The PDK used here is ASAP7 with modified .lib files: the timing, capacitance and power values were changed, while the .lef, .gds and wire RC files are unchanged. All results below are for the modified .lib, and differ from what the original PDK gives.

<file path="config.mk">
export PLATFORM = asap7
export DESIGN_NAME = mem_port_arbiter
export DESIGN_NICKNAME = d
export VERILOG_FILES = /design/src/rtl/mem_port_arbiter_pkg.sv /design/src/rtl/mem_port_arbiter_rr_pick2.sv /design/src/rtl/mem_port_arbiter.sv
export SDC_FILE = /design/constraint.sdc
export NUM_CORES = 1
export LEC_CHECK = 0
export BUFFER_PORTS_ARGS = -buffer_cell BUFx2_ASAP7_75t_R
export CAP_MARGIN = 20
export CORE_MARGIN = 2
export CORE_UTILIZATION = 50
export CORNER = TC
export DETAILED_ROUTE_END_ITERATION = 10
export MAX_ROUTING_LAYER = M5
export PLACE_DENSITY = 0.78
export SLEW_MARGIN = 15
export SYNTH_ARGS = -nofsm -noshare
export SYNTH_HDL_FRONTEND = slang
export SYNTH_SLANG_ARGS = --single-unit
export TC_NLDM_LIB_FILES = /design/modified/asap7sc7p5t_AO_RVT_TT_nldm_211120.lib /design/modified/asap7sc7p5t_INVBUF_RVT_TT_nldm_220122.lib /design/modified/asap7sc7p5t_OA_RVT_TT_nldm_211120.lib /design/modified/asap7sc7p5t_SIMPLE_RVT_TT_nldm_211120.lib /design/modified/asap7sc7p5t_SEQ_RVT_TT_nldm_220123.lib
</file>
<file path="constraint.sdc">
# times in ps, capacitances in fF
create_clock -name clk -period 160 [get_ports clk]
set_input_delay 16 -clock clk [delete_from_list [all_inputs] [get_ports clk]]
set_output_delay 16 -clock clk [all_outputs]
set_load 5 [all_outputs]
</file>
<file path="src/rtl/mem_port_arbiter_pkg.sv">
// Shared definitions for the two-port main-memory arbiter.
package mem_port_arbiter_pkg;

    localparam int unsigned ADDR_W_DEF = 15;
    localparam int unsigned DATA_W_DEF = 16;

    // Access sequencing: grant in IDLE, drive memory in ISSUE, wait out read latency in WAIT.
    typedef enum logic [1:0] {
        ST_IDLE  = 2'd0,
        ST_ISSUE = 2'd1,
        ST_WAIT  = 2'd2
    } state_e;

    // Requester identities; the value doubles as the port index.
    typedef enum logic {
        PORT_CPU = 1'b0,
        PORT_DMA = 1'b1
    } port_e;

endpackage

</file>
<file path="src/rtl/mem_port_arbiter_rr_pick2.sv">
// Two-input round-robin pick: a lone requester wins; on a tie the port
// that was not granted last wins.
module rr_pick2
    import mem_port_arbiter_pkg::*;
(
    input  logic req0,
    input  logic req1,
    input  logic last_gnt,
    output logic valid,
    output logic winner
);

    // Winner selection from current requests and previous grant.
    always_comb begin
        valid  = req0 | req1;
        winner = PORT_CPU;
        if (req0 && req1) begin
            winner = ~last_gnt;
        end else if (req1) begin
            winner = PORT_DMA;
        end
    end

endmodule

</file>
<file path="src/rtl/mem_port_arbiter.sv">
// Arbitrates the single-ported main memory between the CPU core (port 0)
// and the DMA/display engine (port 1). One access in flight, registered
// memory-side outputs, read data returned with a one-cycle valid strobe.
module mem_port_arbiter
    import mem_port_arbiter_pkg::*;
#(
    parameter int unsigned ADDR_W = ADDR_W_DEF,
    parameter int unsigned DATA_W = DATA_W_DEF,
    parameter int unsigned RD_LAT = 1
) (
    input  logic              clk,
    input  logic              reset,
    input  logic              req0,
    input  logic              we0,
    input  logic [ADDR_W-1:0] addr0,
    input  logic [DATA_W-1:0] wdata0,
    output logic              gnt0,
    output logic              rvalid0,
    output logic [DATA_W-1:0] rdata0,
    input  logic              req1,
    input  logic              we1,
    input  logic [ADDR_W-1:0] addr1,
    input  logic [DATA_W-1:0] wdata1,
    output logic              gnt1,
    output logic              rvalid1,
    output logic [DATA_W-1:0] rdata1,
    output logic [ADDR_W-1:0] mem_addr,
    output logic [DATA_W-1:0] mem_wdata,
    output logic              mem_we,
    input  logic [DATA_W-1:0] mem_rdata
);

    localparam int unsigned CNT_W = $clog2(RD_LAT + 1);
    localparam logic [CNT_W-1:0] CNT_INIT = CNT_W'(RD_LAT - 1);

    state_e            state_q, state_d;
    port_e             last_gnt_q, last_gnt_d;
    port_e             cur_port_q, cur_port_d;
    logic [CNT_W-1:0]  cnt_q, cnt_d;
    logic [ADDR_W-1:0] mem_addr_q, mem_addr_d;
    logic [DATA_W-1:0] mem_wdata_q, mem_wdata_d;
    logic              mem_we_q, mem_we_d;
    logic              gnt0_q, gnt0_d;
    logic              gnt1_q, gnt1_d;
    logic              rvalid0_q, rvalid0_d;
    logic              rvalid1_q, rvalid1_d;
    logic [DATA_W-1:0] rdata0_q, rdata0_d;
    logic [DATA_W-1:0] rdata1_q, rdata1_d;

    logic              pick_valid;
    logic              pick_winner;

    rr_pick2 u_pick (
        .req0     (req0),
        .req1     (req1),
        .last_gnt (last_gnt_q),
        .valid    (pick_valid),
        .winner   (pick_winner)
    );

    assign gnt0      = gnt0_q;
    assign gnt1      = gnt1_q;
    assign rvalid0   = rvalid0_q;
    assign rvalid1   = rvalid1_q;
    assign rdata0    = rdata0_q;
    assign rdata1    = rdata1_q;
    assign mem_addr  = mem_addr_q;
    assign mem_wdata = mem_wdata_q;
    assign mem_we    = mem_we_q;

    // Next-state and datapath: latch the winner's command in IDLE, hold it
    // through ISSUE, count down the read latency in WAIT and capture data.
    always_comb begin
        state_d     = state_q;
        last_gnt_d  = last_gnt_q;
        cur_port_d  = cur_port_q;
        cnt_d       = cnt_q;
        mem_addr_d  = mem_addr_q;
        mem_wdata_d = mem_wdata_q;
        mem_we_d    = 1'b0;
        gnt0_d      = 1'b0;
        gnt1_d      = 1'b0;
        rvalid0_d   = 1'b0;
        rvalid1_d   = 1'b0;
        rdata0_d    = rdata0_q;
        rdata1_d    = rdata1_q;

        case (state_q)
            ST_IDLE: begin
                if (pick_valid) begin
                    if (pick_winner) begin
                        mem_addr_d  = addr1;
                        mem_wdata_d = wdata1;
                        mem_we_d    = we1;
                        gnt1_d      = 1'b1;
                    end else begin
                        mem_addr_d  = addr0;
                        mem_wdata_d = wdata0;
                        mem_we_d    = we0;
                        gnt0_d      = 1'b1;
                    end
                    last_gnt_d = port_e'(pick_winner);
                    cur_port_d = port_e'(pick_winner);
                    state_d    = ST_ISSUE;
                end
            end
            ST_ISSUE: begin
                if (mem_we_q) begin
                    state_d = ST_IDLE;
                end else begin
                    cnt_d   = CNT_INIT;
                    state_d = ST_WAIT;
                end
            end
            ST_WAIT: begin
                if (cnt_q == '0) begin
                    if (cur_port_q == PORT_DMA) begin
                        rdata1_d  = mem_rdata;
                        rvalid1_d = 1'b1;
                    end else begin
                        rdata0_d  = mem_rdata;
                        rvalid0_d = 1'b1;
                    end
                    state_d = ST_IDLE;
                end else begin
                    cnt_d = cnt_q - CNT_W'(1);
                end
            end
            default: begin
                state_d = ST_IDLE;
            end
        endcase
    end

    // State and output registers with synchronous reset.
    always_ff @(posedge clk) begin
        if (reset) begin
            state_q     <= ST_IDLE;
            last_gnt_q  <= PORT_DMA;
            cur_port_q  <= PORT_CPU;
            cnt_q       <= '0;
            mem_addr_q  <= '0;
            mem_wdata_q <= '0;
            mem_we_q    <= 1'b0;
            gnt0_q      <= 1'b0;
            gnt1_q      <= 1'b0;
            rvalid0_q   <= 1'b0;
            rvalid1_q   <= 1'b0;
            rdata0_q    <= '0;
            rdata1_q    <= '0;
        end else begin
            state_q     <= state_d;
            last_gnt_q  <= last_gnt_d;
            cur_port_q  <= cur_port_d;
            cnt_q       <= cnt_d;
            mem_addr_q  <= mem_addr_d;
            mem_wdata_q <= mem_wdata_d;
            mem_we_q    <= mem_we_d;
            gnt0_q      <= gnt0_d;
            gnt1_q      <= gnt1_d;
            rvalid0_q   <= rvalid0_d;
            rvalid1_q   <= rvalid1_d;
            rdata0_q    <= rdata0_d;
            rdata1_q    <= rdata1_d;
        end
    end

endmodule

</file>
<file path="asap7_excerpts/config.mk">
# From asap7/config.mk (excerpt)
# The design's config.mk overrides what is set with ?=.
export DONT_USE_CELLS          = *x1p*_ASAP7* *xp*_ASAP7*
export DONT_USE_CELLS          += SDF* ICG*
export IO_PLACER_H             ?= M4
export IO_PLACER_V             ?= M5
export MIN_ROUTING_LAYER       ?= M2
export MIN_CLK_ROUTING_LAYER   ?= M4
export MAX_ROUTING_LAYER       ?= M7
</file>
<file path="asap7_excerpts/tech.lef">
# From asap7/lef/asap7_tech_1x_201209.lef (excerpt)
LAYER M2
  TYPE ROUTING ;
  DIRECTION HORIZONTAL ;
  WIDTH 0.018 ;
  PITCH 0.045 0.036 ;
END M2
LAYER M3
  TYPE ROUTING ;
  DIRECTION VERTICAL ;
  PITCH 0.036 ;
  WIDTH 0.018 ;
END M3
LAYER M4
  TYPE ROUTING ;
  DIRECTION HORIZONTAL ;
  PITCH 0.048 ;
  WIDTH 0.024 ;
END M4
LAYER M5
  TYPE ROUTING ;
  DIRECTION VERTICAL ;
  PITCH 0.048 ;
  WIDTH 0.024 ;
END M5
LAYER M6
  TYPE ROUTING ;
  DIRECTION HORIZONTAL ;
  PITCH 0.064 ;
  WIDTH 0.032 ;
END M6
LAYER M7
  TYPE ROUTING ;
  DIRECTION VERTICAL ;
  PITCH 0.064 ;
  WIDTH 0.032 ;
  TYPE ROUTING ;
  DIRECTION VERTICAL ;
END M7
# From asap7/lef/asap7sc7p5t_28_R_1x_220121a.lef (excerpt)
SITE asap7sc7p5t
  CLASS CORE ;
  SIZE 0.054 BY 0.270 ;
END asap7sc7p5t
</file>
<file path="asap7_excerpts/setRC.tcl">
# From asap7/setRC.tcl (excerpt)
# Resistance in kohm and capacitance in fF, per um of wire. Final timing uses extracted values instead.
set_layer_rc -layer M2 -resistance 4.62311E-02 -capacitance 1.84542E-01
set_layer_rc -layer M3 -resistance 3.63251E-02 -capacitance 1.53955E-01
set_layer_rc -layer M4 -resistance 2.03083E-02 -capacitance 1.89434E-01
set_layer_rc -layer M5 -resistance 1.93005E-02 -capacitance 1.71593E-01
set_layer_rc -layer M6 -resistance 1.18619E-02 -capacitance 1.76146E-01
set_layer_rc -layer M7 -resistance 1.25311E-02 -capacitance 1.47030E-01
set_wire_rc -signal -resistance 3.23151E-02 -capacitance 1.73323E-01
set_wire_rc -clock -resistance 5.13971E-02 -capacitance 1.44549E-01
</file>
<file path="asap7_excerpts/modified/cells.lib">
/* modified .lib: these are not the original PDK's values */
/* An excerpt, not the whole library; the values are the modified ones that the flow read. Cells:
   for some kinds of gate, the type with the most total area after synthesis (run 1). It also covers
   part of the worst setup path after synthesis (run 1). Delay tables are given for some arcs of
   that path, cut to the rows and columns near its slews and loads. Of an arc's conditions, only
   those that set its delay on the path are kept. Further tables are examples, with their first few
   index points only. All files have the units and conditions of the first. Other cells, attributes
   and tables are omitted. */
/* /design/modified/asap7sc7p5t_AO_RVT_TT_nldm_211120.lib (modified) */
library (asap7sc7p5t_AO_RVT_TT_nldm_211120) {
  delay_model : table_lookup;
  capacitive_load_unit (1,ff);
  leakage_power_unit : "1pW";
  time_unit : "1ps";
  voltage_unit : "1V";
  nom_voltage : 0.7;
  lu_table_template (delay_template_7x7_x1) {
    variable_1 : input_net_transition;
    variable_2 : total_output_net_capacitance;
  }
  cell (AO21x1_ASAP7_75t_R) {
    area : 0.08748;
    leakage_power () {
      value : 150.453;
    }
    pin (Y) {
      direction : output;
      function : "(A1 * A2) + (B)";
      max_capacitance : 46.08;
      timing () {
        related_pin : "A1";
        timing_sense : positive_unate;
        timing_type : combinational;
        cell_rise (delay_template_7x7_x1) {
          index_1 ("5, 10");
          index_2 ("0.72, 1.44");
          values ( \
            "15.9871, 19.1249", \
            "17.0494, 20.1857" \
          );
        }
      }
    }
    pin (A1) {
      direction : input;
      capacitance : 0.622748;
      rise_capacitance : 0.622748;
      fall_capacitance : 0.613176;
    }
    pin (A2) {
      direction : input;
      capacitance : 0.638422;
      rise_capacitance : 0.638422;
      fall_capacitance : 0.637963;
    }
    pin (B) {
      direction : input;
      capacitance : 0.639225;
      rise_capacitance : 0.632251;
      fall_capacitance : 0.639225;
    }
  }
}
/* /design/modified/asap7sc7p5t_INVBUF_RVT_TT_nldm_220122.lib (modified) */
library (asap7sc7p5t_INVBUF_RVT_TT_nldm_211120) {
  lu_table_template (delay_template_7x7_x1) {
    variable_1 : input_net_transition;
    variable_2 : total_output_net_capacitance;
  }
  power_lut_template (power_template_7x7_x1) {
    variable_1 : input_transition_time;
    variable_2 : total_output_net_capacitance;
  }
  cell (BUFx3_ASAP7_75t_R) {
    area : 0.08748;
    leakage_power () {
      value : 300.815;
    }
    pin (Y) {
      direction : output;
      function : "A";
      max_capacitance : 92.16;
    }
    pin (A) {
      direction : input;
      capacitance : 0.604406;
      rise_capacitance : 0.604406;
      fall_capacitance : 0.604383;
    }
  }
  cell (BUFx6f_ASAP7_75t_R) {
    area : 0.1458;
    pin (Y) {
      direction : output;
      function : "A";
      max_capacitance : 184.32;
      timing () {
        related_pin : "A";
        timing_sense : positive_unate;
        timing_type : combinational;
        cell_rise (delay_template_7x7_x1) {
          index_1 ("5, 10");
          index_2 ("5.76, 11.52, 23.04");
          values ( \
            "11.464, 14.3131, 19.6378", \
            "12.6204, 15.4737, 20.7979" \
          );
        }
      }
    }
    pin (A) {
      direction : input;
      capacitance : 1.15476;
      rise_capacitance : 1.15362;
      fall_capacitance : 1.15476;
    }
  }
  cell (INVx1_ASAP7_75t_R) {
    area : 0.04374;
    leakage_power () {
      value : 110.503;
    }
    pin (Y) {
      direction : output;
      function : "!A";
      max_capacitance : 46.08;
      timing () {
        related_pin : "A";
        timing_sense : negative_unate;
        timing_type : combinational;
        cell_rise (delay_template_7x7_x1) {
          index_1 ("5, 10, 20");
          index_2 ("0.72, 1.44, 2.88");
          values ( \
            "5.38758, 7.67618, 12.1489", \
            "6.7855, 9.0604, 13.5041", \
            "9.0427, 11.9095, 16.5084" \
          );
        }
      }
      internal_power () {
        related_pin : "A";
        rise_power (power_template_7x7_x1) {
          index_1 ("5, 10, 20");
          index_2 ("0.72, 1.44");
          values ( \
            "0.091182, 0.0935678", \
            "0.0871777, 0.0894285", \
            "0.0857737, 0.0871965" \
          );
        }
      }
    }
    pin (A) {
      direction : input;
      capacitance : 0.564134;
      rise_capacitance : 0.564134;
      fall_capacitance : 0.563879;
    }
  }
}
/* /design/modified/asap7sc7p5t_OA_RVT_TT_nldm_211120.lib (modified) */
library (asap7sc7p5t_OA_RVT_TT_nldm_211120) {
  lu_table_template (delay_template_7x7_x1) {
    variable_1 : input_net_transition;
    variable_2 : total_output_net_capacitance;
  }
  power_lut_template (power_template_7x7_x1) {
    variable_1 : input_transition_time;
    variable_2 : total_output_net_capacitance;
  }
  cell (OA21x2_ASAP7_75t_R) {
    area : 0.10206;
    leakage_power () {
      value : 405.434;
    }
    pin (Y) {
      direction : output;
      function : "(A1 * B) + (A2 * B)";
      max_capacitance : 92.16;
      timing () {
        related_pin : "A2";
        timing_sense : positive_unate;
        timing_type : combinational;
        cell_rise (delay_template_7x7_x1) {
          index_1 ("5, 10, 20");
          index_2 ("1.44, 2.88");
          values ( \
            "18.4398, 21.7452", \
            "19.763, 23.0694", \
            "22.5733, 25.91" \
          );
        }
      }
      timing () {
        related_pin : "B";
        timing_sense : positive_unate;
        timing_type : combinational;
        when : "(A1 * !A2)";
        cell_rise (delay_template_7x7_x1) {
          index_1 ("5, 10");
          index_2 ("1.44, 2.88, 5.76");
          values ( \
            "19.6135, 22.9235, 28.6647", \
            "20.6492, 23.9576, 29.7113" \
          );
        }
      }
      internal_power () {
        related_pin : "B";
        when : "(!A1 * A2)";
        rise_power (power_template_7x7_x1) {
          index_1 ("5, 10, 20");
          index_2 ("1.44, 2.88");
          values ( \
            "0.114993, 0.12055", \
            "0.112542, 0.117931", \
            "0.109771, 0.112267" \
          );
        }
      }
    }
    pin (A1) {
      direction : input;
      capacitance : 0.582418;
      rise_capacitance : 0.574502;
      fall_capacitance : 0.582418;
    }
    pin (A2) {
      direction : input;
      capacitance : 0.614136;
      rise_capacitance : 0.61312;
      fall_capacitance : 0.614136;
    }
    pin (B) {
      direction : input;
      capacitance : 0.601287;
      rise_capacitance : 0.601287;
      fall_capacitance : 0.593367;
    }
  }
}
/* /design/modified/asap7sc7p5t_SIMPLE_RVT_TT_nldm_211120.lib (modified) */
library (asap7sc7p5t_SIMPLE_RVT_TT_nldm_211120) {
  lu_table_template (delay_template_7x7_x1) {
    variable_1 : input_net_transition;
    variable_2 : total_output_net_capacitance;
  }
  cell (AND2x2_ASAP7_75t_R) {
    area : 0.08748;
    leakage_power () {
      value : 357.989;
    }
    pin (Y) {
      direction : output;
      function : "(A * B)";
      max_capacitance : 92.16;
    }
    pin (A) {
      direction : input;
      capacitance : 0.449493;
      rise_capacitance : 0.449493;
      fall_capacitance : 0.437196;
    }
    pin (B) {
      direction : input;
      capacitance : 0.489479;
      rise_capacitance : 0.489203;
      fall_capacitance : 0.489479;
    }
  }
  cell (AND2x4_ASAP7_75t_R) {
    area : 0.1458;
    pin (Y) {
      direction : output;
      function : "(A * B)";
      max_capacitance : 184.32;
      timing () {
        related_pin : "A";
        timing_sense : positive_unate;
        timing_type : combinational;
        cell_rise (delay_template_7x7_x1) {
          index_1 ("10, 20, 40");
          index_2 ("2.88, 5.76");
          values ( \
            "15.6097, 18.3819", \
            "17.3555, 20.1167", \
            "20.2302, 23.0783" \
          );
        }
      }
    }
    pin (A) {
      direction : input;
      capacitance : 0.951223;
      rise_capacitance : 0.951223;
      fall_capacitance : 0.93013;
    }
    pin (B) {
      direction : input;
      capacitance : 0.917368;
      rise_capacitance : 0.916469;
      fall_capacitance : 0.917368;
    }
  }
  cell (NAND2x1_ASAP7_75t_R) {
    area : 0.08748;
    leakage_power () {
      value : 101.271;
    }
    pin (Y) {
      direction : output;
      function : "(!A) + (!B)";
      max_capacitance : 46.08;
      timing () {
        related_pin : "A";
        timing_sense : negative_unate;
        timing_type : combinational;
        cell_rise (delay_template_7x7_x1) {
          index_1 ("5, 10, 20");
          index_2 ("0.72, 1.44");
          values ( \
            "9.44316, 12.1406", \
            "11.0042, 13.7901", \
            "14.3331, 17.0666" \
          );
        }
      }
    }
    pin (A) {
      direction : input;
      capacitance : 0.841656;
      rise_capacitance : 0.841656;
      fall_capacitance : 0.810875;
    }
    pin (B) {
      direction : input;
      capacitance : 0.841781;
      rise_capacitance : 0.840517;
      fall_capacitance : 0.841781;
    }
  }
  cell (NOR2x1_ASAP7_75t_R) {
    area : 0.08748;
    leakage_power () {
      value : 106.682;
    }
    pin (Y) {
      direction : output;
      function : "(!A * !B)";
      max_capacitance : 46.08;
      timing () {
        related_pin : "A";
        timing_sense : negative_unate;
        timing_type : combinational;
        cell_rise (delay_template_7x7_x1) {
          index_1 ("5, 10");
          index_2 ("0.72, 1.44, 2.88");
          values ( \
            "6.93212, 9.02769, 13.156", \
            "8.05518, 10.1673, 14.3171" \
          );
        }
      }
    }
    pin (A) {
      direction : input;
      capacitance : 1.13154;
      rise_capacitance : 1.08903;
      fall_capacitance : 1.13154;
    }
    pin (B) {
      direction : input;
      capacitance : 1.14941;
      rise_capacitance : 1.14941;
      fall_capacitance : 1.14662;
    }
  }
  cell (OR3x1_ASAP7_75t_R) {
    area : 0.08748;
    leakage_power () {
      value : 126.447;
    }
    pin (Y) {
      direction : output;
      function : "(A) + (B) + (C)";
      max_capacitance : 46.08;
      timing () {
        related_pin : "A";
        timing_sense : positive_unate;
        timing_type : combinational;
        cell_rise (delay_template_7x7_x1) {
          index_1 ("5, 10, 20");
          index_2 ("0.72, 1.44");
          values ( \
            "8.64806, 10.6372", \
            "9.73726, 11.7227", \
            "11.606, 13.5962" \
          );
        }
      }
    }
    pin (A) {
      direction : input;
      capacitance : 0.627;
      rise_capacitance : 0.627;
      fall_capacitance : 0.624777;
    }
    pin (B) {
      direction : input;
      capacitance : 0.586246;
      rise_capacitance : 0.574248;
      fall_capacitance : 0.586246;
    }
    pin (C) {
      direction : input;
      capacitance : 0.586549;
      rise_capacitance : 0.573431;
      fall_capacitance : 0.586549;
    }
  }
}
/* /design/modified/asap7sc7p5t_SEQ_RVT_TT_nldm_220123.lib (modified) */
library (asap7sc7p5t_SEQ_RVT_TT_nldm_220123) {
  lu_table_template (delay_template_7x7) {
    variable_1 : input_net_transition;
    variable_2 : total_output_net_capacitance;
  }
  power_lut_template (passive_power_template_7x1) {
    variable_1 : input_transition_time;
  }
  cell (DFFHQNx1_ASAP7_75t_R) {
    area : 0.2916;
    leakage_power () {
      value : 353.795;
    }
    pin (QN) {
      direction : output;
      function : "IQN";
      max_capacitance : 46.08;
      timing () {
        related_pin : "CLK";
        timing_sense : non_unate;
        timing_type : rising_edge;
        cell_rise (delay_template_7x7) {
          index_1 ("5, 10, 20");
          index_2 ("1.44, 2.88");
          values ( \
            "37.2661, 42.9803", \
            "38.5126, 44.228", \
            "40.8596, 46.5744" \
          );
        }
      }
    }
    pin (CLK) {
      direction : input;
      capacitance : 0.375041;
      rise_capacitance : 0.374829;
      fall_capacitance : 0.375041;
      internal_power () {
        when : "(!D * !QN)";
        fall_power (passive_power_template_7x1) {
          index_1 ("5, 10");
          values ( \
            "0.384471, 0.382171" \
          );
        }
      }
    }
    pin (D) {
      direction : input;
      capacitance : 0.441469;
      rise_capacitance : 0.441469;
      fall_capacitance : 0.439008;
    }
    ff (IQN,IQNN) {
      clocked_on : "CLK";
      next_state : "!D";
    }
  }
}
</file>
The following results are with the modified .lib, not the original.
== Word level (Yosys, flattened, before mapping) ==
Cells that the tools add are included.

* Register bits: 73
* Output and inout port bits: 68
* Input port bits: 84

* Add/subtract/negate cells: 1
* Equality and inequality tests: 5
* Mux-type cells: 16
* Reduce and logical (&&, ||, !) cells: 10
* Bitwise gates (word level): 7

{| class="wikitable"
|+ Operators by type and width
! operator !! number
|-
| 2-to-1 mux 16 bit || 1
|-
| 2-to-1 mux 15 bit || 1
|-
| 2-to-1 mux 1 bit || 9
|-
| 2-to-1 mux 2 bit || 3
|-
| != test 2 bit, second input constant || 3
|-
| NOT 1 bit || 6
|-
| case mux 2 bit (3 select lines) || 1
|-
| AND reduction 2 bit || 3
|-
| AND reduction 3 bit || 2
|-
| OR reduction 3 bit || 2
|-
| equality test 2 x 1 -> 1 bit, second input constant || 1
|-
| equality test 2 bit, second input constant || 1
|-
| zero test 2 bit || 1
|-
| case mux 1 bit (2 select lines) || 1
|-
| nonzero test 2 bit || 1
|-
| logical AND 1 bit || 1
|-
| bitwise OR 1 bit || 1
|-
| subtractor 1 bit, second input constant || 1
|}

== Longest topological paths before layout ==
Gate-level depths: netlist (run 1).

* Depth in word-level cells: 3
* Depth in mapped cells: 6
* Depth with buffers taken out: 4

== Modules after synthesis ==
Synthesis (run 1) repeated with hierarchy kept, for this count alone.

* Cells, all modules: 369
* Area, all modules: 49.076 sq um

{| class="wikitable"
|+ By module, submodules not included
! module !! cells each !! area each (sq um) !! sequential area each (sq um) !! instances
|-
| mem_port_arbiter || 366 || 48.785 || 20.995 || 1
|-
| rr_pick2 || 3 || 0.292 || 0.000 || 1
|}

== Worst setup path after synthesis (run 1) ==
OpenSTA, ideal clock, no wires.

* Kind: reg-to-reg
* Start: register state_q[1]
* End: register mem_addr_q[0] (netlist: mem_addr[0])
* Setup slack: 10.4 ps
* Cell stages (with the launch flop): 7
* Required time: 149.1 ps
* Setup time: 10.9 ps
* Path buffers: 2
* Arrival: 138.7 ps
* Cells stage by stage: DFFHQNx1 > AND2x4 > OA21x2 > BUFx6f > BUFx6f > OA21x2 > OA21x2

* Word-level cells in the longest chain between the ends: 2

{| class="wikitable"
|+ Ends and longest elaborated chain
! what !! line !! RTL
|-
| start, declared || mem_port_arbiter.sv:36 || <nowiki>state_e state_q, state_d;</nowiki>
|-
| start signal, assigned || mem_port_arbiter.sv:152 || <nowiki>state_q <= state_d;</nowiki>
|-
| zero test 2 bit || mem_port_arbiter.sv:88 || <nowiki>case (state_q)</nowiki>
|-
| AND reduction 2 bit (no line) || - ||
|-
| end signal, assigned || mem_port_arbiter.sv:156 || <nowiki>mem_addr_q <= mem_addr_d;</nowiki>
|-
| end, declared || mem_port_arbiter.sv:40 || <nowiki>logic [ADDR_W-1:0] mem_addr_q, mem_addr_d;</nowiki>
|}

No other way between the ends.
A chain may end at the register's enable or synchronous reset.

== Worst setup path in the final report (run 1) ==
* Start: register state_q[0]
* End: register mem_wdata_q[11] (netlist: mem_wdata[11])

* Word-level cells in the longest chain between the ends: 2

{| class="wikitable"
|+ Ends and longest elaborated chain
! what !! line !! RTL
|-
| zero test 2 bit || mem_port_arbiter.sv:88 ||
|-
| AND reduction 2 bit (no line) || - ||
|-
| end signal, assigned || mem_port_arbiter.sv:157 || <nowiki>mem_wdata_q <= mem_wdata_d;</nowiki>
|-
| end, declared || mem_port_arbiter.sv:41 || <nowiki>logic [DATA_W-1:0] mem_wdata_q, mem_wdata_d;</nowiki>
|}

No other way between the ends.

== Use of the excerpt's cells after synthesis (run 1) ==
{| class="wikitable"
|+ Instances and area
! library cell !! number !! total area (sq um)
|-
| DFFHQNx1 || 72 || 20.995
|-
| OA21x2 || 65 || 6.634
|-
| INVx1 || 73 || 3.193
|-
| AND2x2 || 36 || 3.149
|-
| AO21x1 || 32 || 2.799
|-
| NAND2x1 || 32 || 2.799
|-
| BUFx3 || 11 || 0.962
|-
| BUFx6f || 4 || 0.583
|-
| AND2x4 || 2 || 0.292
|-
| OR3x1 || 3 || 0.262
|-
| NOR2x1 || 2 || 0.175
|-
| other types (6) || 48 || 5.059
|-
| total || 380 || 46.904
|}

== Slew, load and delay along the worst setup path after synthesis (run 1) ==
OpenSTA, ideal clock, no wires.

* Kind: reg-to-reg
* Clock arrival at the launching flip-flop: 0.0 ps

{| class="wikitable"
|+ Arc by arc
! library cell !! arc !! transitions !! input slew (ps) !! fanout !! load (fF) !! cell delay (ps)
|-
| DFFHQNx1 || CLK to QN || rise to rise || 0.0 || 4 || 2.65 || 40.8
|-
| AND2x4 || A to Y || rise to rise || 25.3 || 2 || 1.91 || 17.2
|-
| OA21x2 || B to Y || rise to rise || 7.6 || 1 || 1.15 || 19.5
|-
| BUFx6f || A to Y || rise to rise || 10.0 || 8 || 6.53 || 13.0
|-
| BUFx6f || A to Y || rise to rise || 9.3 || 10 || 6.13 || 12.6
|-
| OA21x2 || A2 to Y || rise to rise || 8.9 || 1 || 0.60 || 17.5
|-
| OA21x2 || B to Y || rise to rise || 8.5 || 1 || 0.44 || 18.0
|}

* Arrival: 138.7 ps
* Required time: 149.1 ps
* Setup slack: 10.4 ps

The following results are with the modified .lib, not the original.
==> results by stage, run 1 <==
Synth:
- The fraction of registers with async set or reset after synthesis is 0.
- The area fraction in compound gates after synthesis is 0.286.
- Summing every instance area after synthesis gives 46.9 µm².
- In the post-synthesis netlist, the cell with the most instances is INVx1.
- The average instance in the mapped netlist occupies 0.123 µm².
- The prevailing post-synth register cell is DFFHQNx1.
- The share of the Yosys chip area taken by registers is 0.448.
- The distinct cell type count after synthesis is 17.
- The cell type with the highest aggregate area in the netlist is DFFHQNx1.
- The synthesized-area fraction occupied by and/or/nand/nor cells is 0.149.
- The main combinational cell family by area after synthesis is compound AO/OA/AOI/OAI gates.
- The Yosys warning count is 1.
- By count the netlist is led by 73 x INVx1, 72 x DFFHQNx1, 65 x OA21x2.
- The adder-cell share of the synthesized area is 0.
- Ranked by total cell area, the synthesized netlist is headed by DFFHQNx1 45%, OA21x2 14%, OA211x2 8.0%.
- The register bit count reported by yosys is 72.
- The post-synthesis net count is 464.
- The area share of the largest cell type after synthesis is 0.448.
- Synthesis produced 380 cells.
- Of the total synthesized cell area, the portion taken by XOR and XNOR cells is 0.

GRT:
- Across every metal layer, demand over resource in global routing totals 0.0941.
- The wire length of the first global-routing pass is 1770 µm.
- The number of global-route vias before repair was about 3600.
- The maximum number of pins on one net before global-route repair is 38.
- Global routing finished with a remaining overflow of 0.

CTS:
- The H-tree depth reported by CTS is 3.
- In this run the deepest clock path goes through 2 buffers.
- Clock tree synthesis found a total of a little over 70 sinks.
- The post-cts repair resize count is 0.
- The clock-pin slew on the worst setup and hold paths is 21 ps.
- At the later pin of the worst-skew pair, clock insertion delay measures 39 ps.
- The clock tree from TritonCTS is done.
- The root buffer cell chosen for the clock tree is BUFx2.
- TritonCTS created 9 clock buffers.

Setup path:
- STA classifies the critical path startpoint as a flop.
- For the worst setup path, the data arrival time is between 150 and 200 ps.
- The critical path in this run is classified as flop to flop.
- The setup slack of the worst register-to-register path is 9 ps.
- STA puts the critical path data required time at between 150 and 200 ps.
- The biggest fanout along the worst timing path is 18.
- The endpoint kind of the worst setup timing path is a flop.

Routing:
- The detail-routed net length per standard cell is approximately 1.9 µm.
- The residual antenna-violating net count after detailed routing is 0.
- In this run, the number of DRC markers left after iteration 0 of detailed routing was 37.
- The number of iterations in the first detailed-routing pass is 3.
- Dividing the detail-routed via count by the number of cells gives 6.01.
- Summing over every cut layer, the via total after detailed routing is 3692.
- The total wire length after detailed routing is 1150 µm.
- The number of remaining DRC errors is 0.

Layout:
- The share of the core filled with cells is 0.676.
- The total inserted antenna cells is 0.
- In the final design database the tool counted roughly 620 nets.
- The layout cell share with drive strength beyond 1 is 0.599.
- The layout has 530 filler cells.
- The growth of design area from synthesis to finish is 30.9%.

Timing:
- The headroom to the max-slew limit is 0.821.
- Setup repair after global routing left no endpoint under its margin.
- The number of max-slew violations in the final report is 0.
- The worst slack on hold paths is 4.24 ps.
- The final setup TNS is 0 ps.
- The post-layout minimum cycle time is 151 ps.
- The post-route clock skew is approximately 3.4 ps.
- Of the available clock period, the critical path in the final layout requires 0.942.
- At the pin with the least slew margin, the transition time is 57.3 ps.
- Based on the critical path, the design can be clocked at up to 6.64 GHz.
- The hold violation total from the final report is 0.
- The number of endpoints failing setup at the final stage is 0.

Die:
- Measured along the x axis, the die boundary spans 13.7 µm.
- The I/O pin total is 152.
- In this run the standard cell core region covers 90.8 µm².
- The floorplan step set the die height to 13.7 µm.
- The starting density of the core is 0.516.
- The area of the die is 187 µm².
- After floorplanning, the core was divided into 35 placement rows.

Pwr:
- Summed over all cells, the static leakage comes to 98.7 nW.
- The total power density per cell area is approximately 16000 nW/µm².
- Across the VDD grid, the largest voltage drop is roughly 5.7 mV.

Place:
- The number of buffers added on ports is 151.
- At the end of routability-driven placement, the weighted congestion stood at between 0.5 and 0.6.
- Detailed placement ended at an HPWL of between 800 and 900 µm.

Run:
- The number of maximum-capacitance violations is 0.

Outcome:
- The run finished with clean final reports.

Worst hold path:
- The tightest min-delay check is of the input port to flop type.
critical path, cell delays in order (launching register included):
cell      delay (ps)
DFFHQNx1          42
AND2x4            17
OA21x2            22
BUFx6f            16
OA21x2            22
OA21x2            18
stage by stage:
stage | std cells | worst slack (ps) | cell area (µm²) | total power [mW]
after floorplan | 380 | 10.4 | 46.9 | 0.671
after global placement | 588 | 15.2 | 59.2 | 0.749
after detailed placement | 588 | 14.0 | 59.2 | 0.753
after CTS | 606 | 12.5 | 60.8 | 1.00
after global routing | 614 | 5.37 | 61.4 | 1.03
final | 614 | 9.30 | 61.4 | 0.995
placed cells by master, fill, tap and decap left out:
cell type and instances:
AND3x1 2, BUFx3 5, OAI21x1 1, AND2x2 36, OA211x2 32, BUFx6f 9
INVx1 73, BUFx12f 1, OR3x1 3, INVx4 1, NAND2x1 32, OA21x2 65
AOI21x1 1, BUFx2 172, INVx3 2, DFFHQNx1 72, AO21x1 32, AND4x2 1
AND2x4 2, NOR2x1 2
state kept, by name, summed over array words and instances, names as in the netlist:
signal,count
state_q,2
rvalid1,1
rvalid0,1
mem_wdata,16
rdata1,16
gnt0,1
last_gnt_q,1
mem_we,1
rdata0,16
cur_port_q,1
mem_addr,15
gnt1,1
power breakdown:
group          leakage [nW]  internal, mW  switching [mW]
clock                  2.56        0.0912           0.164
sequential             24.8         0.395          0.0141
combinational          71.4         0.140           0.190
total                  98.7         0.627           0.368
final cells by class:
type	instances	area, µm²	share of cell area
Clock buffer	13	1.21	0.0197
Clock inverter	3	0.233	0.00380
Inverter	73	3.19	0.0520
Multi-Input combinational cell	209	20.4	0.332
Sequential cell	72	21.0	0.342
Tap cell	70	2.04	0.0333
Timing Repair Buffer	174	13.3	0.217
logic make-up after synthesis:
logic type             after synthesis
AND/OR/NAND/NOR                     78
AO/OA/AOI/OAI                      131
buffers and inverters               99
flip-flops                          72
final timing paths:
| check | start | to | cells after the start |
|---|---|---|---|
| min | mem_rdata[8] | rdata1[8] | 2 |
| max reg2reg | state_q[0] | mem_wdata[11] | 5 |
| min reg2reg | mem_we | state_q[1] | 1 |
| max | state_q[0] | mem_wdata[11] | 5 |
routing by layer:
metal / up-vias / routed length (µm) / track usage
M7: - / 0 / -
M6: 0 / 0 / -
M5: 0 / 88 / 0.0382
M4: 71 / 195 / 0.0659
M3: 245 / 422 / 0.113
M2: 1844 / 439 / 0.146
M1: 1532 / - / -
what timing repair did:
action	CTS	global route
hold buffers	2	8
hold endpoints to repair	3	13
setup buffers	0	0
Power figures use the tool's default switching activity.
==> run 2: changes to the inputs <==
--- a/config.mk
+++ b/config.mk
@@ -7,8 +7,10 @@
 export LEC_CHECK = 0
 export BUFFER_PORTS_ARGS = -buffer_cell BUFx2_ASAP7_75t_R
 export CAP_MARGIN = 20
+export CELL_PAD_IN_SITES_DETAIL_PLACEMENT = 1
+export CELL_PAD_IN_SITES_GLOBAL_PLACEMENT = 1
 export CORE_MARGIN = 2
-export CORE_UTILIZATION = 50
+export CORE_UTILIZATION = 37
 export CORNER = TC
 export DETAILED_ROUTE_END_ITERATION = 10
 export MAX_ROUTING_LAYER = M5
The following results are with the modified .lib, not the original.
==> results by stage, run 2 (same netlist as run 1, synthesis figures left out) <==
Outcome:
- Run status: completed (unchanged).

CTS:
- The total clock buffers created by CTS is 9 (unchanged).
- The clock latency on the worst-skew pair was 40 ps (was 39 ps).
- The number of buffers between clock root and the deepest sink is 2 (unchanged).
- The total clock sinks is 72 (unchanged).
- The post-cts repair resize count was 0 (unchanged).
- The count of buffers added by post-CTS timing repair for setup is 0 (unchanged).
- The hold buffer count at cts was 2 (unchanged).
- The clock tree root driver cell was BUFx4 (was BUFx2).
- The clock-pin slew on the worst setup and hold paths is 15 ps (was 21 ps).
- The H-tree depth reported by CTS is 3 (unchanged).
- The clock tree from TritonCTS is done (unchanged).

Pwr:
- The standby leakage power was 99.3 nW (was 98.7 nW).
- The maximum vdd drop came to 6.63 mV (was 5.69 mV).
- The total power density per cell area came to 17300 nW/µm² (was 16200 nW/µm²).

Routing:
- The number of iterations in the first detailed-routing pass is 3 (unchanged).
- The total M3 wirelength after detailed routing is 483 µm (was 422 µm).
- The length of routed wiring on M2 was 485 µm (was 439 µm).
- The amount of wire on M4 after detailed routing is 236 µm (was 195 µm).
- The detail-routed net length per standard cell is 2.09 µm (was 1.86 µm).
- The DRC violation total after the first TritonRoute iteration is 55 (was 37).
- The total wire length after detailed routing is 1290 µm (was 1150 µm).
- The number of remaining DRC errors is 0 (unchanged).
- The average via count per standard cell is 6.06 (was 6.01).
- The residual antenna-violating net count after detailed routing is 0 (unchanged).
- The via count is 3757 (was 3692).

Setup path:
- The endpoint of the worst-slack reg-to-reg timing path was mem_addr[4] (was mem_wdata[11]).
- The start-to-end type of the worst setup path is flop to flop (unchanged).
- The count of cells along the worst register-to-register path was 5 (unchanged).
- The worst path required time is 192 ps (was 189 ps).
- The setup slack of the worst register-to-register path came to 6 ps (was 9 ps).
- The biggest fanout along the worst timing path is 25 (was 18).
- The endpoint kind of the worst setup timing path is a flop (unchanged).
- The launching point of the worst reg2reg path was state_q[0] (unchanged).
- The type of origin of the critical path is a flop (unchanged).
- The data arrival time at the worst-slack endpoint is 186 ps (was 180 ps).
- The worst setup path startpoint is state_q[0] (unchanged).

Layout:
- The final-stage net count came to 617 (was 623).
- The total inserted antenna cells is 0 (unchanged).
- The layout cell share with drive strength beyond 1 came to 0.595 (was 0.599).
- The share of the core filled with cells came to 0.499 (was 0.676).
- The post-route cell area is 61.7 µm² (was 61.4 µm²).
- The leading cell type in the layout, fill and taps excluded was BUFx2 (unchanged).
- The number of cells in the finished layout apart from fillers is 620 (was 614).
- Most frequent cells in the layout: 153 x BUFx2, 73 x INVx1, 72 x DFFHQNx1 (was 172 x BUFx2, 73 x INVx1, 72 x DFFHQNx1).
- The growth of design area from synthesis to finish is 31.6% (was 30.9%).

Timing:
- The post-layout minimum cycle time is 154 ps (was 151 ps).
- The final critical-path share of the clock period was 0.965 (was 0.942).
- The number of max-slew violations in the final report is 0 (unchanged).
- The headroom to the max-slew limit is 0.861 (was 0.821).
- The number of endpoints failing setup at the final stage was 0 (unchanged).
- RSZ-0062 raised after global routing: no (unchanged).
- The transition time at the pin with the least slew margin is 44.5 ps (was 57.3 ps).
- The hold violation total from the final report was 0 (unchanged).
- The maximum clock rate was 6.48 GHz (was 6.64 GHz).
- The final setup TNS is 0 ps (unchanged).
- The post-route clock skew is 2.03 ps (was 3.40 ps).

Place:
- The HPWL reported at the end of detailed placement is 1010 µm (was 899 µm).
- The placement-stage cell area is 59.6 µm² (was 59.2 µm²).
- The instance count after placement with tap cells included is 602 (was 588).
- The number of buffers added on ports was 151 (unchanged).
- The final estimated routing congestion in global placement is 0.578 (was 0.577).

Die:
- The starting density of the core is 0.379 (was 0.516).
- The height of the chip is 15.3 µm (was 13.7 µm).
- The I/O pin total is 152 (unchanged).
- The area of the die was 233 µm² (was 187 µm²).
- The total core area is 124 µm² (was 90.8 µm²).
- The width of the die came to 15.3 µm (was 13.7 µm).
- The number of rows created at floorplan came to 41 (was 35).

GRT:
- The maximum number of pins on one net before global-route repair is 37 (was 38).
- The global-route usage over all layers is 0.0862 (was 0.0941).
- The wire length of the first global-routing pass came to 1920 µm (was 1770 µm).
- The number of global-route vias before repair came to 3779 (was 3585).
- The residual overflow from global routing is 0 (unchanged).

Worst hold path:
- The number of instances on the worst hold path came to 2 (unchanged).
- The end point of the most critical hold path is rdata0[8] (was rdata1[8]).
- The launch point of the worst hold path is mem_rdata[8] (unchanged).
- The kind of path behind the tightest hold check is input port to flop (unchanged).

Run:
- The number of maximum-capacitance violations is 0 (unchanged).
[run 2: layer usage]
metal / global-route usage / part of all wire
M6: - / 0
M4: 0.0644 / 0.18
M3: 0.107 / 0.37
M2: 0.127 / 0.38
M7: - / 0
M5: 0.0323 / 0.069
[run 2: how the worst max path moves through the flow]
stage,endpoint,slack (ps),depth (start not counted)
6_report,mem_addr[4],6,5
5_1_grt,mem_addr[4],2,5
2_1_floorplan,mem_addr[0],10,6
4_1_cts,mem_wdata[9],10,5
3_5_place_dp,mem_wdata[9],10,5
3_3_place_gp,mem_addr[1],13,5
[run 2: critical path, cell delays in order (launching register included)]
cell      delay [ps]
DFFHQNx1          40
AND2x4            17
OA21x2            21
BUFx6f            16
OA21x2            25
OA21x2            18
[run 2: final cells by class]
class	count	area [µm²]
clock buffer	13	1.74
inverter	73	3.19
timing repair buffer	168	12.8
clock inverter	3	0.248
tap	82	2.39
multi-input combinational	209	20.4
sequential	72	21.0
fill	916	62.0
[run 2: through the flow]
step           total power, mW  worst slack [ps]  hold slack (ps)
2_1_floorplan            0.671              10.4             13.6
3_3_place_gp             0.752              12.9             29.3
3_5_place_dp             0.756              10.0             29.3
4_1_cts                   1.08              10.4             2.73
5_1_grt                   1.11              2.37             1.40
6_report                  1.07              5.63             4.06
[run 2: where the power goes]
group	internal, mW	switching (mW)
Clock	0.151	0.174
Sequential	0.398	0.0139
Combinational	0.138	0.192
Total	0.688	0.380
==> run 3: changes to the inputs <==
--- a/config.mk
+++ b/config.mk
@@ -9,6 +9,7 @@
 export CAP_MARGIN = 20
 export CELL_PAD_IN_SITES_DETAIL_PLACEMENT = 1
 export CELL_PAD_IN_SITES_GLOBAL_PLACEMENT = 1
+export CORE_ASPECT_RATIO = 0.75
 export CORE_MARGIN = 2
 export CORE_UTILIZATION = 37
 export CORNER = TC
The following results are with the modified .lib, not the original.
==> results by stage, run 3 (same netlist as run 1, synthesis figures left out) <==
Setup path:
- The launching point of the worst reg2reg path is state_q[1] (was state_q[0]).
- The number of gates on the worst path with buffers counted is 5 (unchanged).
- The worst setup path startpoint is state_q[1] (was state_q[0]).
- The worst path buffer plus inverter count is 1 (unchanged).
- The critical path capture point is mem_addr[11] (was mem_addr[4]).
- The count of cells along the worst register-to-register path came to 5 (unchanged).
- The most common cell type on the critical path is OA21x2 (unchanged).
- The start-to-end type of the worst setup path is flop to flop (unchanged).
- The data arrival time at the worst-slack endpoint is 184 ps (was 186 ps).
- Crit path cell chain: AND2x4 -> OA21x2 -> BUFx6f -> OA21x2 -> OA21x2 (unchanged).
- The worst path required time came to 191 ps (was 192 ps).
- The delay of the slowest cell on the worst path is 41 ps (was 40 ps).
- The setup slack of the worst register-to-register path was 7 ps (was 6 ps).
- The biggest fanout along the worst timing path is 23 (was 25).
- The endpoint of the worst-slack reg-to-reg timing path is mem_addr[11] (was mem_addr[4]).
- The master of the slowest instance on the critical path is DFFHQNx1 (unchanged).
- The cell family contributing the most delay on the critical path is compound AO/OA/AOI/OAI gates (unchanged).
- The type of origin of the critical path is a flop (unchanged).
- The endpoint kind of the worst setup timing path is a flop (unchanged).

Pwr:
- The final total power is 1.06 mW (was 1.07 mW).
- The total power density per cell area is 17400 nW/µm² (was 17300 nW/µm²).
- The standby leakage power is 98.5 nW (was 99.3 nW).
- The maximum vdd drop is 4.51 mV (was 6.63 mV).

Layout:
- The growth of design area from synthesis to finish is 30.3% (was 31.6%).
- The total inserted antenna cells is 0 (unchanged).
- Most frequent cells in the layout: 155 x BUFx2, 73 x INVx1, 72 x DFFHQNx1 (was 153 x BUFx2, 73 x INVx1, 72 x DFFHQNx1).
- The leading cell type in the layout, fill and taps excluded was BUFx2 (unchanged).
- The layout cell share with drive strength beyond 1 came to 0.593 (was 0.595).
- The final-stage net count is 614 (was 617).

Routing:
- The residual antenna-violating net count after detailed routing is 0 (unchanged).
- The number of remaining DRC errors is 0 (unchanged).
- The number of iterations in the first detailed-routing pass is 4 (was 3).
- The detail-routed net length per standard cell came to 2.12 µm (was 2.09 µm).
- The DRC violation total after the first TritonRoute iteration is 93 (was 55).
- The via count is 3718 (was 3757).
- The total wire length after detailed routing was 1290 µm (about the same).
- The average via count per standard cell is 6.15 (was 6.06).

GRT:
- The wire length of the first global-routing pass is 2000 µm (was 1920 µm).
- The number of global-route vias before repair is 3777 (was 3779).
- The global-route usage over all layers was 0.0876 (was 0.0862).
- The maximum number of pins on one net before global-route repair came to 69 (was 37).
- The residual overflow from global routing is 0 (unchanged).

Die:
- The height of the chip is 13.8 µm (was 15.3 µm).
- The starting density of the core is 0.385 (was 0.379).
- The area of the die is 234 µm² (was 233 µm²).
- The I/O pin total is 152 (unchanged).
- The number of rows created at floorplan is 35 (was 41).
- The total core area was 122 µm² (was 124 µm²).
- The width of the die is 17 µm (was 15.3 µm).

Timing:
- The transition time at the pin with the least slew margin is 95.5 ps (was 44.5 ps).
- The post-layout minimum cycle time is 153 ps (was 154 ps).
- RSZ-0062 raised after global routing: no (unchanged).
- The hold violation total from the final report is 0 (unchanged).
- The post-route clock skew is 2.12 ps (was 2.03 ps).
- The number of endpoints failing setup at the final stage came to 0 (unchanged).
- The number of max-slew violations in the final report is 0 (unchanged).
- The maximum clock rate is 6.55 GHz (was 6.48 GHz).
- The headroom to the max-slew limit is 0.702 (was 0.861).
- The final setup TNS is 0 ps (unchanged).
- The final critical-path share of the clock period is 0.954 (was 0.965).

CTS:
- The H-tree depth reported by CTS was 3 (unchanged).
- The count of buffers added by post-CTS timing repair for setup is 0 (unchanged).
- The clock tree from TritonCTS is done (unchanged).
- The total clock sinks came to 72 (unchanged).
- The total clock buffers created by CTS came to 9 (unchanged).
- The clock tree root driver cell is BUFx4 (unchanged).
- The clock latency on the worst-skew pair is 40 ps (about the same).
- The hold buffer count at cts is 2 (unchanged).
- The clock-pin slew on the worst setup and hold paths came to 16 ps (was 15 ps).
- The number of buffers between clock root and the deepest sink is 2 (unchanged).
- The post-cts repair resize count is 0 (unchanged).

Run:
- The number of maximum-capacitance violations is 0 (unchanged).

Place:
- The final estimated routing congestion in global placement is 0.571 (was 0.578).
- The HPWL reported at the end of detailed placement is 996 µm (was 1010 µm).
- The number of buffers added on ports was 151 (unchanged).

Outcome:
- Run status: completed (unchanged).

Worst hold path:
- The kind of path behind the tightest hold check is input port to flop (unchanged).
==> run 3: cell types whose count changed in the layout (fill, tap and decap cells not counted), sizes merged <==
cell | before | now
BUF | 181 | 177
INV | 76 | 77
==> run 3: how the worst min path moves through the flow <==
stage,from,end,slack [ps],depth (start not counted)
6_report,mem_rdata[4],rdata0[4],3,2
5_1_grt,mem_rdata[4],rdata1[4],0.01,2
4_1_cts,mem_rdata[8],rdata1[8],2,2
3_5_place_dp,reset,rvalid0,30,2
3_3_place_gp,reset,rvalid0,30,2
2_1_floorplan,reset,rvalid0,14,1
==> run 3: area by class of cell <==
cell class,instances,area (µm²)
Fill cell,917,60.8
Sequential cell,72,21.0
Multi-Input combinational cell,209,20.4
Timing Repair Buffer,165,12.6
Inverter,73,3.19
Tap cell,70,2.04
Clock buffer,12,1.62
Clock inverter,4,0.321
==> run 3: layer usage <==
metal  part of all wire  global-route usage  routed length [µm]  up-vias
M1                    -                   -                   -     1514
M2                 0.35               0.127                 449     1884
M3                 0.45               0.126                 580      207
M4                 0.10              0.0367                 131      113
M5                0.096              0.0427                 123        0
M6                    0                   -                   0        0
M7                    0                   -                   0        -
==> run 3: where the power goes <==
group	internal [mW]	leakage (nW)	switching [mW]
Combinational	0.138	69.8	0.190
Clock	0.145	3.91	0.179
Sequential	0.398	24.8	0.0140
Total	0.680	98.5	0.383
==> run 3: metrics by stage <==
step	hold slack [ps]	setup WS (ps)	cells	utilization	instance area (µm²)
after global placement	29.9	11.9	585	0.483	58.9
after global routing	0.0134	2.36	605	0.501	61.1
after detailed placement	29.8	10.4	585	0.483	58.9
after CTS	1.57	10.1	603	0.500	61.0
final	2.96	7.32	605	0.501	61.1
after floorplan	13.6	10.4	380	-	46.9
